`config.mk`:
```
export PLATFORM = ihp-sg13g2
export DESIGN_NAME = uart_rx_os_flat
export DESIGN_NICKNAME = d
export VERILOG_FILES = /design/src/rtl/uart_pkg.sv /design/src/rtl/uart_rx_os_if.sv /design/src/rtl/uart_baud_tick.sv /design/src/rtl/uart_rx_os.sv /design/src/flat_wrapper.sv
export SDC_FILE = /design/constraint.sdc
export NUM_CORES = 1
export LEC_CHECK = 0
export BUFFER_PORTS_ARGS = -buffer_cell sg13g2_buf_4
export CORE_ASPECT_RATIO = 0.7
export CORE_MARGIN = 22
export CORE_UTILIZATION = 30
export DETAILED_ROUTE_END_ITERATION = 10
export MAX_ROUTING_LAYER = Metal4
export PLACE_DENSITY = 0.53
export SYNTH_ARGS = -nofsm -noshare
export SYNTH_HDL_FRONTEND = slang
export SYNTH_SLANG_ARGS = --single-unit
```
`constraint.sdc`:
```
create_clock -name clk -period 2 [get_ports clk]
set_input_delay 0.5 -clock clk [delete_from_list [all_inputs] [get_ports clk]]
set_output_delay 0.5 -clock clk [all_outputs]
set_load 0.01 [all_outputs]
```
`src/rtl/uart_pkg.sv`:
```
// uart_pkg: shared definitions for the oversampling UART receiver (and a future
// transmitter): parity mode constants, receiver FSM state type, parity helper.
package uart_pkg;

  localparam int unsigned PARITY_NONE = 0;
  localparam int unsigned PARITY_EVEN = 1;
  localparam int unsigned PARITY_ODD  = 2;

  typedef enum logic [2:0] {
    ST_IDLE,
    ST_START,
    ST_DATA,
    ST_PARITY,
    ST_STOP,
    ST_DELIVER,
    ST_BREAK
  } rx_state_t;

  // Expected parity bit for up to 9 data bits (zero-extend narrower words).
  function automatic logic parity_bit(input logic [8:0] data, input int unsigned mode);
    return (^data) ^ (mode == PARITY_ODD);
  endfunction

endpackage

```
`src/rtl/uart_rx_os_if.sv`:
```
// uart_rx_os_if: byte-stream output of the UART receiver.
//   data_out    received word, stable while data_valid=1
//   data_valid  holding register full
//   data_ready  consumer accepts (transfer on valid & ready)
//   frame_err   stop bit sampled 0 (qualified by data_valid)
//   parity_err  parity mismatch (qualified by data_valid)
//   overrun_err 1-clk pulse: frame dropped because holding register was full
// master = receiver side, slave = consumer side.
interface uart_rx_os_if #(
  parameter int unsigned DATA_BITS = 8
);
  logic [DATA_BITS-1:0] data_out;
  logic                 data_valid;
  logic                 data_ready;
  logic                 frame_err;
  logic                 parity_err;
  logic                 overrun_err;

  modport master (
    output data_out, data_valid, frame_err, parity_err, overrun_err,
    input  data_ready
  );

  modport slave (
    input  data_out, data_valid, frame_err, parity_err, overrun_err,
    output data_ready
  );
endinterface

```
`src/rtl/uart_baud_tick.sv`:
```
// uart_baud_tick: free-running divider producing a one-clk sample tick every
// CLK_DIV clocks (CLK_DIV=1 gives a tick every clock).
//   clk   clock
//   rst   asynchronous active-low reset
//   tick  1 for one clk when the counter wraps
module uart_baud_tick #(
  parameter int unsigned CLK_DIV = 16
) (
  input  logic clk,
  input  logic rst,
  output logic tick
);
  localparam int unsigned CW = (CLK_DIV > 1) ? $clog2(CLK_DIV) : 1;

  logic [CW-1:0] cnt;

  assign tick = (cnt == CW'(CLK_DIV - 1));

  always_ff @(posedge clk or negedge rst) begin
    if (!rst)      cnt <= '0;
    else if (tick) cnt <= '0;
    else           cnt <= cnt + CW'(1);
  end
endmodule

```
`src/rtl/uart_rx_os.sv`:
```
// uart_rx_os: oversampling UART receiver, LSB-first frames of start, DATA_BITS
// data, optional parity and STOP_BITS stop bits, with a valid/ready holding
// register and framing/parity/overrun flags.
//   clk     clock (rising edge)
//   rst     asynchronous active-low reset
//   bit_in  raw serial line, idle high, asynchronous to clk
//   rx      uart_rx_os_if.master: data_out/data_valid/data_ready and error flags
//   busy    1 whenever the FSM is not idle
// Build option: define UART_RX_MAJORITY_VOTE_EN to take each bit as the
// majority of three consecutive sample ticks instead of a single sample.
module uart_rx_os
  import uart_pkg::*;
#(
  parameter int unsigned CLK_DIV     = 16,
  parameter int unsigned OVERSAMPLE  = 16,
  parameter int unsigned DATA_BITS   = 8,
  parameter int unsigned PARITY_MODE = 0,
  parameter int unsigned STOP_BITS   = 1
) (
  input  logic          clk,
  input  logic          rst,
  input  logic          bit_in,
  uart_rx_os_if.master  rx,
  output logic          busy
);
  localparam int unsigned OS_W = $clog2(OVERSAMPLE);

  // The clock that detects the falling edge stands in for the first tick of the
  // start bit: the synchroniser already delays the line, and this keeps the
  // stop-bit decision early enough to catch a back-to-back start edge.
`ifdef UART_RX_MAJORITY_VOTE_EN
  localparam int unsigned START_TICKS = OVERSAMPLE / 2;
`else
  localparam int unsigned START_TICKS = OVERSAMPLE / 2 - 1;
`endif

  rx_state_t            state, state_nxt;
  logic                 sync1, sync2, line_prev;
  logic                 tick;
  logic [OS_W-1:0]      os_cnt;
  logic [3:0]           bit_cnt;
  logic [DATA_BITS-1:0] shreg;
  logic                 frame_err_int, parity_err_int;
  logic                 sample_now, sample_bit;
  logic                 accept, load;

  uart_baud_tick #(.CLK_DIV(CLK_DIV)) u_tick (
    .clk  (clk),
    .rst  (rst),
    .tick (tick)
  );

`ifdef UART_RX_MAJORITY_VOTE_EN
  // Samples from the two previous ticks; with the current one they form the
  // vote window, so every decision lands one tick after the nominal mid point.
  logic [1:0] hist;

  always_ff @(posedge clk or negedge rst) begin
    if (!rst)      hist <= '1;
    else if (tick) hist <= {hist[0], sync2};
  end

  assign sample_bit = (hist[1] & hist[0]) | (hist[1] & sync2) | (hist[0] & sync2);
`else
  assign sample_bit = sync2;
`endif

  assign busy           = (state != ST_IDLE);
  assign accept         = !rx.data_valid || rx.data_ready;
  assign load           = (state == ST_DELIVER) && accept;
  assign rx.overrun_err = (state == ST_DELIVER) && !accept;

  always_ff @(posedge clk or negedge rst) begin
    if (!rst) state <= ST_IDLE;
    else      state <= state_nxt;
  end

  always_comb begin
    state_nxt  = state;
    sample_now = 1'b0;
    unique case (state)
      ST_IDLE: begin
        if (line_prev && !sync2) state_nxt = ST_START;
      end
      ST_START: begin
        if (tick && os_cnt == OS_W'(START_TICKS - 1)) begin
          sample_now = 1'b1;
          state_nxt  = sample_bit ? ST_IDLE : ST_DATA;
        end
      end
      ST_DATA: begin
        if (tick && os_cnt == OS_W'(OVERSAMPLE - 1)) begin
          sample_now = 1'b1;
          if (bit_cnt == 4'(DATA_BITS - 1))
            state_nxt = (PARITY_MODE != PARITY_NONE) ? ST_PARITY : ST_STOP;
        end
      end
      ST_PARITY: begin
        if (tick && os_cnt == OS_W'(OVERSAMPLE - 1)) begin
          sample_now = 1'b1;
          state_nxt  = ST_STOP;
        end
      end
      ST_STOP: begin
        if (tick && os_cnt == OS_W'(OVERSAMPLE - 1)) begin
          sample_now = 1'b1;
          if (bit_cnt == 4'(STOP_BITS - 1)) state_nxt = ST_DELIVER;
        end
      end
      ST_DELIVER: begin
        state_nxt = sync2 ? ST_IDLE : ST_BREAK;
      end
      ST_BREAK: begin
        if (sync2) state_nxt = ST_IDLE;
      end
      default: state_nxt = ST_IDLE;
    endcase
  end

  // Synchroniser, tick/bit counters and frame assembly.
  always_ff @(posedge clk or negedge rst) begin
    if (!rst) begin
      sync1          <= 1'b1;
      sync2          <= 1'b1;
      line_prev      <= 1'b1;
      os_cnt         <= '0;
      bit_cnt        <= '0;
      shreg          <= '0;
      frame_err_int  <= 1'b0;
      parity_err_int <= 1'b0;
    end else begin
      sync1     <= bit_in;
      sync2     <= sync1;
      line_prev <= sync2;

      if (state == ST_IDLE) begin
        os_cnt         <= '0;
        bit_cnt        <= '0;
        frame_err_int  <= 1'b0;
        parity_err_int <= 1'b0;
      end else if (tick && state inside {ST_START, ST_DATA, ST_PARITY, ST_STOP}) begin
        os_cnt <= sample_now ? '0 : os_cnt + OS_W'(1);
      end

      if (sample_now) begin
        unique case (state)
          ST_DATA: begin
            shreg   <= {sample_bit, shreg[DATA_BITS-1:1]};
            bit_cnt <= (state_nxt == ST_DATA) ? bit_cnt + 4'd1 : 4'd0;
          end
          ST_PARITY: begin
            parity_err_int <= (parity_bit(9'(shreg), PARITY_MODE) != sample_bit);
          end
          ST_STOP: begin
            if (!sample_bit) frame_err_int <= 1'b1;
            bit_cnt <= bit_cnt + 4'd1;
          end
          default: bit_cnt <= '0;
        endcase
      end
    end
  end

  // Holding register: a reload in the same clk as a transfer keeps valid high.
  always_ff @(posedge clk or negedge rst) begin
    if (!rst) begin
      rx.data_out   <= '0;
      rx.data_valid <= 1'b0;
      rx.frame_err  <= 1'b0;
      rx.parity_err <= 1'b0;
    end else if (load) begin
      rx.data_out   <= shreg;
      rx.data_valid <= 1'b1;
      rx.frame_err  <= frame_err_int;
      rx.parity_err <= parity_err_int;
    end else if (rx.data_valid && rx.data_ready) begin
      rx.data_valid <= 1'b0;
    end
  end
endmodule
```
`src/flat_wrapper.sv`:
```
// flat-port wrapper written by rule: the top's interface ports become plain ports
module uart_rx_os_flat import uart_pkg::*;
#(
  parameter int unsigned CLK_DIV     = 16,
  parameter int unsigned OVERSAMPLE  = 16,
  parameter int unsigned DATA_BITS   = 8,
  parameter int unsigned PARITY_MODE = 0,
  parameter int unsigned STOP_BITS   = 1
)
  (clk, rst, bit_in, busy, rx_data_out, rx_data_valid, rx_frame_err, rx_parity_err, rx_overrun_err, rx_data_ready);
  uart_rx_os_if #(.DATA_BITS(DATA_BITS)) rx_i ();
  input  logic clk;
  input  logic rst;
  input  logic bit_in;
  output logic busy;
  output wire logic [$bits(rx_i.data_out)-1:0] rx_data_out;
  output wire logic [$bits(rx_i.data_valid)-1:0] rx_data_valid;
  output wire logic [$bits(rx_i.frame_err)-1:0] rx_frame_err;
  output wire logic [$bits(rx_i.parity_err)-1:0] rx_parity_err;
  output wire logic [$bits(rx_i.overrun_err)-1:0] rx_overrun_err;
  input wire logic [$bits(rx_i.data_ready)-1:0] rx_data_ready;
  assign rx_data_out = rx_i.data_out;
  assign rx_data_valid = rx_i.data_valid;
  assign rx_frame_err = rx_i.frame_err;
  assign rx_parity_err = rx_i.parity_err;
  assign rx_overrun_err = rx_i.overrun_err;
  assign rx_i.data_ready = rx_data_ready;
  uart_rx_os #(.CLK_DIV(CLK_DIV), .OVERSAMPLE(OVERSAMPLE), .DATA_BITS(DATA_BITS), .PARITY_MODE(PARITY_MODE), .STOP_BITS(STOP_BITS)) u_core (.clk(clk), .rst(rst), .bit_in(bit_in), .rx(rx_i), .busy(busy));
endmodule
```
=== Word-level counts from Yosys, hierarchy flattened ===
Cells that the tools add are included.

* Flip-flop bits (word level): 39
* Input port bits: 4
* Output and inout bits: 13
* Word-level logic and storage cells: 80

* Add/sub/neg operators: 3
* Equality and inequality tests: 12
* Mux-type cells: 31
* Reductions and logical operators: 20

{| class="wikitable"
|+ Operator list
! cell !! number
|-
| $mux W4 || 7
|-
| $mux W3 || 9
|-
| $pmux W3 S7 || 1
|-
| $add A4 B1 Y4 const B || 3
|-
| $pmux W4 S3 || 1
|-
| $mux W1 || 11
|-
| $eq A3 B2 Y1 const B || 3
|-
| $eq A3 B3 Y1 const B || 3
|-
| $reduce_xor A9 Y1 || 1
|-
| $eq A4 B3 Y1 const B || 2
|-
| $eq A4 B4 Y1 const B || 2
|-
| $logic_and A1 B1 Y1 || 7
|-
| $logic_not A4 Y1 || 1
|-
| $reduce_bool A2 Y1 || 2
|-
| $reduce_bool A4 Y1 || 1
|-
| $eq A3 B1 Y1 const B || 1
|-
| $logic_not A1 Y1 || 3
|-
| $logic_not A3 Y1 || 1
|-
| $reduce_bool A3 Y1 || 1
|-
| $reduce_or A3 Y1 || 1
|-
| $mux W2 || 1
|-
| $pmux W1 S2 || 1
|-
| $reduce_and A2 Y1 || 1
|-
| $logic_or A1 B1 Y1 || 1
|-
| $ne A1 B1 Y1 || 1
|}

=== Depth between registers and ports, before layout ===
Gate-level depths: netlist (run 1).

* Depth in word-level cells: 8
* Depth in mapped cells: 6
* Gate-level depth less buffers: 5

=== Hierarchy ===
Synthesis (run 1) repeated with hierarchy kept, for this count alone.

* Cells, all modules: 174
* Area total of the unflattened synthesis: 3,374.8 sq um

{| class="wikitable"
|+ By module, submodules not included
! module !! times used !! cells an instance !! area each (sq um)
|-
| uart_rx_os || 1 || 162 || 3,100.8
|-
| uart_baud_tick || 1 || 12 || 274.0
|}

=== Least setup slack after synthesis (run 1) ===
No wires, ideal clock.

* Kind: input port to output port
* Start point: input rx_data_ready
* End point: output rx_overrun_err
* Data arrival time: 0.689 ns
* Data required time: 1.500 ns
* Path slack: 0.811 ns
* Stages on the path: 2
* Buffers on the path: 0
* Cell sequence: nand2b_1 -> nor2_1

* Longest elaborated chain between the ends: 3

{| class="wikitable"
|+ Ends and longest elaborated chain
! element !! line !! RTL
|-
| from (decl) || flat_wrapper.sv:21 || <nowiki>input wire logic [$bits(rx_i.data_ready)-1:0] rx_data_ready;</nowiki>
|-
| $logic_or A1 B1 Y1 || uart_rx_os.sv:69 || <nowiki>assign accept = !rx.data_valid || rx.data_ready;</nowiki>
|-
| $logic_not A1 Y1 || uart_rx_os.sv:71 || <nowiki>assign rx.overrun_err = (state == ST_DELIVER) && !accept;</nowiki>
|-
| $logic_and A1 B1 Y1 || uart_rx_os.sv:71 ||
|-
| to (decl) || flat_wrapper.sv:20 || <nowiki>output wire logic [$bits(rx_i.overrun_err)-1:0] rx_overrun_err;</nowiki>
|}

Every way passes these cells.

=== Final worst setup path (run 1) ===
* Start point: register u_core.state[0]
* End point: output rx_overrun_err

* Longest elaborated chain between the ends: 2

{| class="wikitable"
|+ Ends and longest elaborated chain
! element !! line !! RTL
|-
| from (decl) || uart_rx_os.sv:37 || <nowiki>rx_state_t state, state_nxt;</nowiki>
|-
| from (signal assigned) || uart_rx_os.sv:75 || <nowiki>else state <= state_nxt;</nowiki>
|-
| $eq A3 B3 Y1 || uart_rx_os.sv:71 ||
|-
| $logic_and A1 B1 Y1 || uart_rx_os.sv:71 ||
|}

Every way passes these cells.

==> results of run 1 <==
[cells by family (layout without fill, tap and decap cells)]
| logic type | after synthesis | after routing | share of synthesized area |
|---|---|---|---|
| simple gates | 61 | 61 | 0.1625 |
| flops | 39 | 39 | 0.5557 |
| compound gates | 35 | 35 | 0.09866 |
| mux | 18 | 18 | 0.09499 |
| buf+inv | 17 | 47 | 0.03747 |
| xor+xnor | 12 | 12 | 0.05066 |
[flip-flops by register name (all words and copies together), names as in the netlist]
name                   count
u_core.frame_err_int       1
u_core.os_cnt              4
u_core.rx.data_out         8
u_core.rx.parity_err       1
u_core.bit_cnt             4
u_core.sync1               1
u_core.sample_bit          1
u_core.line_prev           1
u_core.u_tick.cnt          4
u_core.state               3
u_core.rx.data_valid       1
u_core.rx.frame_err        1
u_core.parity_err_int      1
u_core.shreg               8
[placed cells by master (no fill, tap or decap), drive strengths merged, types with 3 or more instances in the layout]
| master | n |
|---|---|
| nor3 | 4 |
| a21oi | 4 |
| dfrbpq | 39 |
| inv | 12 |
| nand2 | 12 |
| mux2 | 18 |
| nor2 | 15 |
| nor4 | 5 |
| xor2 | 4 |
| nand2b | 4 |
| buf | 35 |
| nand4 | 5 |
| xnor2 | 8 |
| o21ai | 25 |
| nand3 | 5 |
| nor2b | 3 |
[worst max-delay path by stage]
stage / from / end / slack, ns
floorplan: rx_data_ready / rx_overrun_err / 0.81
global placement: rx_data_ready / u_core.rx.data_out[5] / 0.59
detailed placement: rx_data_ready / u_core.rx.data_out[3] / 0.55
CTS: u_core.state[0] / rx_overrun_err / 0.42
global route: u_core.state[0] / rx_overrun_err / 0.33
finish: u_core.state[0] / rx_overrun_err / 0.43
[layer usage]
layer	global-route usage	vias up	part of all wire
Metal1	-	727	-
Metal5	-	-	0
Metal3	0.06737	13	0.53
Metal4	0	0	0.0064
Metal2	0.07106	606	0.46
[Yosys cell counts (all sizes together), types with 5 or more instances]
cell     n  area share
dfrbpq  39        0.56
mux2    18       0.095
buf      6       0.020
nand3    5       0.013
nor2    15       0.035
xnor2    8       0.034
nor4     5       0.016
nand2   12       0.025
o21ai   25       0.066
nand4    5       0.016
inv     11       0.018
[stage by stage]
stage,cells,area (sq um),setup WS (ns)
floorplan,182,3438,0.8106
global placement,202,3678,0.5897
detailed placement,202,3678,0.5549
CTS,212,3814,0.4150
global route,212,3814,0.3309
finish,212,3814,0.4277
[worst max-delay path, stage by stage, from the launching register on]
cell and delay, ns:
dfrbpq_1 0.25, buf_1 0.18, inv_2 0.09, or2_1 0.15
nor2_1 0.07, buf_4 0.11
[power by group]
part / internal (mW) / switching, mW
registers: 1.04 / 0.000775
clock network: 0.166 / 0.175
logic: 0.00643 / 0.0124
total: 1.21 / 0.188
[area by class of cell]
cell class,instances,area (sq um),area share
Multi-Input combinational cell,126,1399,0.3668
Timing Repair Buffer,26,306.6,0.08040
Sequential cell,39,1911,0.5010
Inverter,11,61.69,0.01618
Clock inverter,1,5.443,0.001427
Clock buffer,9,130.6,0.03425
==> summary.md, run 1 <==
| Metric | Value |
|---|---|
| Layout cell share with drive strength beyond 1 | 0.1462 |
| Initial Util | 0.3097 |
| WL Metal3 | 2843 um |
| Vias per Instance | 6.349 |
| Final Wtd Congestion | 0.5696 |
| Setup crit start kind | flip-flop |
| Total track usage | 0.04807 |
| Avg Inst Size Synth | 18.89 sq um |
| Cell Pwr Density | 368.1 mW/mm^2 |
| Max_cap viols | 0 |
| Core Rows | 23 |
| CTS tree | built |
| Mapped Cells | 182 |
| Final wirelength | 5353 um |
| Full die area | 0.02297 sq mm |
| Min Hold Slack | 0.1957 ns |
| Post-synthesis net count | 186 |
| Critical Path AT | 1.07 ns |
| First-pass GRT wire length | 8805 um |
| Drt drc | 0 |
| Clk slew on worst S/H paths | 0.04 ns |
| Worst-path fanout max | 7 |
| Die Ht | 133.6 um |
| Primary FF master, synth | dfrbpq_1 |
| Cts hold-fix bufs | 0 |
| Final number of hold-violating endpoints | 0 |
| Root buffer cell | buf_4 |
| WL Metal4 | 34 um |
| Netlist cell types | 28 |
| Post-CTS setup buffer count | 0 |
| Gr ovfl total | 0 |
| DP Wirelength | 3917 um |
| Actual slew at the worst max-slew pin | 0.2654 ns |
| Unrepaired setup endpoints after global routing | false |
| Final net count | 217 |
| Worst VDD drop | 1293 uV |
| Max Root-Sink Buffers | 2 |
| Routed vias | 1346 |
| CTS resizes | 0 |
| Tot Pwr | 1.404 mW |
| R2R Setup Slk | 0.61 ns |
| Fin crit period | 1.572 ns |
| IO Pins | 17 |
| Achievable Freq | 636.0 MHz |
| Max-fanout violation count | 0 |
| Core area | 0.01110 sq mm |
| Largest net degree at the start of global routing | 9 |
| Critical path endpoint category | output port |
| IO buf count | 16 |
| Final period utilization | 0.7861 |
| Vias in the first global route | 1451 |
| Critical R2R Launch | u_core.state[0] |
| Req. time, crit path | 1.50 ns |
| # fillers | 722 |
| First drt pass iteration count | 4 |
| Iter 0 DRT Violations | 61 |
| Hold Path Depth | 0 |
| Antenna cells | 0 |
| Worst rel slew slack | 0.8942 |
| Antenna Nets Post-Route | 0 |
| Final setup TNS | 0 ns |
| Hold Crit Start | u_core.sync1 |
| Reg2Reg Capture Point | u_core.rx.data_out[7] |
| TritonCTS Buffers | 9 |
| Run status | finished clean |
| Final Util | 0.3436 |
| Chip width | 172.0 um |
| Ys Warns | 1 |
| Antenna violations before repair | 0 |
| Wl on Metal2 | 2475 um |
| R2R cell count | 6 |
| Final setup viols | 0 |
| Synthesized area | 0.003438 sq mm |
| Skew final | 0.005125 ns |
| Tap cells | 0 |
| Seq/Total Area, Yosys | 0.5557 |
| Static Leakage | 470.6 nW |
| Final Max Tran Viols | 0 |
| Layout area overhead | 10.92% |
| Hold endpoint | u_core.sample_bit |
| Yosys reg bits | 39 |
| Total clock sinks | 39 |
| WL per Instance | 25.25 um |
| Crit path kind | reg2out |
| Clock Latency Late Sink | 0.23 ns |
| Hold Path Class | reg2reg |
| H-tree Lvls | 3 |
Note: power is estimated with default switching activity, not from simulation.
==> run 2, diff against run 1 <==
- PLACE_DENSITY: 0.53 -> 0.54
- clock period: 2 -> 1.4 ns (I/O delays scaled with it)
==> summary.md, run 2 (synthesis gave the netlist of run 1 again) <==
| Metric | Value |
|---|---|
| Run status | finished clean |
| Reg2Reg Capture Point | u_core.rx.data_out[1] |
| Layout area overhead | 11.77% |
| Chip width | 172.0 um (unchanged) |
| Commonest non-fill, non-tap cell in the layout | dfrbpq_1 |
| Final Max Tran Viols | 0 (unchanged) |
| Final period utilization | 0.9334 |
| H-tree Lvls | 3 (unchanged) |
| Final number of hold-violating endpoints | 0 (unchanged) |
| TritonCTS Buffers | 9 (unchanged) |
| IO Pins | 17 (unchanged) |
| Wl on Metal2 | 2368 um (-4.3%) |
| Clk slew on worst S/H paths | 0.04 ns (about the same) |
| Max_cap viols | 0 (unchanged) |
| First-pass GRT wire length | 8690 um (-1.3%) |
| Gr ovfl total | 0 (unchanged) |
| Worst rel slew slack | 0.8871 (-0.007036) |
| Core Rows | 23 (unchanged) |
| Final Wtd Congestion | 0.5666 (-0.53%) |
| Dpl cell area | 0.003707 sq mm (+0.79%) |
| Worst-path fanout max | 6 (-1) |
| Iter 0 DRT Violations | 34 (-44%) |
| P_int | 1.735 mW (+43%) |
| Vias per Instance | 6.319 (-0.47%) |
| Flop pwr share | 0.745 (+0.002) |
| P_sw | 0.2647 mW (+40%) |
| R2R cell count | 5 (-1) |
| Final wirelength | 5399 um (+0.86%) |
| Largest net degree at the start of global routing | 9 (unchanged) |
| Die Ht | 133.6 um (unchanged) |
| DP Worst Slack | 0.1944 ns (-0.3604 ns) |
| Critical path endpoint category | output port |
| Max-fanout violation count | 0 (unchanged) |
| IO buf count | 16 (unchanged) |
| Layout cell share with drive strength beyond 1 | 0.1435 (-0.002708) |
| Antenna Nets Post-Route | 0 (unchanged) |
| Clock power share | 0.241 (-0.003) |
| Unrepaired setup endpoints after global routing | false |
| Hold Path Depth | 0 (unchanged) |
| Full die area | 0.02297 sq mm (unchanged) |
| Cell Pwr Density | 520.6 mW/mm^2 (+41%) |
| Total clock sinks | 39 (unchanged) |
| Fin crit period | 1.307 ns |
| First drt pass iteration count | 4 (unchanged) |
| Cell area after layout | 0.003843 sq mm (+0.76%) |
| Total track usage | 0.04782 (-0.0002434) |
| Antenna violations before repair | 0 (unchanged) |
| Comb power frac | 0.014 (about the same) |
| Initial Util | 0.3097 (unchanged) |
| Actual slew at the worst max-slew pin | 0.2830 ns (+0.01764 ns) |
| Req. time, crit path | 1.05 ns (-0.45 ns) |
| Root buffer cell | buf_4 |
| Hold endpoint | u_core.sample_bit |
| Skew final | 0.006902 ns (+0.001777 ns) |
| Achievable Freq | 765.2 MHz |
| WL Metal3 | 2997 um (+5.4%) |
| Most frequent cells in the layout | 39 x dfrbpq_1, 25 x o21ai_1, 25 x buf_4, 18 x mux2_1, 13 x buf_1 |
| Vias in the first global route | 1474 (+1.6%) |
| Antenna cells | 0 (unchanged) |
| Hold Path Class | reg2reg |
| Final net count | 221 (+1.8%) |
| Tot Pwr | 2.001 mW (+43%) |
| Placed cell count | 206 (+2.0%) |
| Final setup viols | 0 (unchanged) |
| Max Root-Sink Buffers | 2 (unchanged) |
| Setup crit start kind | flip-flop |
| CTS tree | built |
| Worst setup margin | 0.09322 ns (-0.3345 ns) |
| WL Metal4 | 32 um (-5.9%) |
| CTS resizes | 0 (unchanged) |
| DP Wirelength | 4126 um (+5.3%) |
| Post-Layout Cell Count | 216 (+1.9%) |
| Critical Path AT | 0.96 ns (-0.11 ns) |
| Post-CTS setup buffer count | 0 (unchanged) |
| Cts hold-fix bufs | 0 (unchanged) |
| Crit path kind | reg2out |
| Hold Crit Start | u_core.sync1 |
| Critical R2R Launch | u_core.state[2] |
| Clock Latency Late Sink | 0.23 ns (about the same) |
| # fillers | 705 (-2.4%) |
| Drt drc | 0 (unchanged) |
| Switch share | 0.1323 (-0.001907) |
| Final setup TNS | 0 ns (unchanged) |
| Core area | 0.01110 sq mm (unchanged) |
| Min Hold Slack | 0.1954 ns (-0.0003630 ns) |
| Static Leakage | 471.0 nW (about the same) |
| R2R Setup Slk | 0.19 ns (-0.42 ns) |
| Top flop regs | u_core.rx.data_out: 8 flops, u_core.shreg: 8 flops |
| Routed vias | 1365 (+1.4%) |
| Tap cells | 0 (unchanged) |
| Worst VDD drop | 4330 uV (+240%) |
| Final Util | 0.3462 (+0.002616) |
| WL per Instance | 25.00 um (-1.0%) |
==> run 2: power by group through the flow <==
| stage | sequential, mW | clock (mW) | combinational, mW |
|---|---|---|---|
| CTS | 1.49 | 0.498 | 0.0286 |
| floorplan | 1.51 | 0 | 0.00489 |
| global placement | 1.51 | 0 | 0.0283 |
| detailed placement | 1.51 | 0 | 0.0286 |
| global route | 1.49 | 0.538 | 0.0307 |
| finish | 1.49 | 0.483 | 0.0275 |
==> run 2: per-layer routing <==
layer | global-route usage | share of wire | vias up
Metal1 | - | - | 740
Metal2 | 0.06584 | 0.44 | 614
Metal5 | - | 0 | -
Metal4 | 0 | 0.0059 | 0
Metal3 | 0.07077 | 0.56 | 11
==> run 2: layout make-up <==
type | count | area (sq um) | share of cell area
Timing Repair Buffer | 30 | 335.7 | 0.08735
Clock buffer | 9 | 130.6 | 0.03399
Multi-Input combinational cell | 126 | 1399 | 0.3640
Clock inverter | 1 | 5.443 | 0.001416
Sequential cell | 39 | 1911 | 0.4972
Inverter | 11 | 61.69 | 0.01605
==> run 2: worst max-delay path by stage <==
stage                              start               endpoint  slack, ns  cells past startpoint
finish                   u_core.state[2]         rx_overrun_err       0.09                      4
global placement         u_core.state[2]  u_core.rx.data_out[6]       0.19                      5
floorplan           u_core.u_tick.cnt[0]        u_core.shreg[7]       0.32                      5
global route             u_core.state[2]         rx_overrun_err       0.02                      4
CTS                      u_core.state[2]         rx_overrun_err       0.09                      4
detailed placement         rx_data_ready  u_core.rx.data_out[7]       0.19                      5
==> run 2: worst max-delay path, cell delays in order, from the launching register on <==
cell      delay, ns
dfrbpq_1       0.25
nand2b_1       0.14
or2_1          0.16
nor2_1         0.08
buf_4          0.10
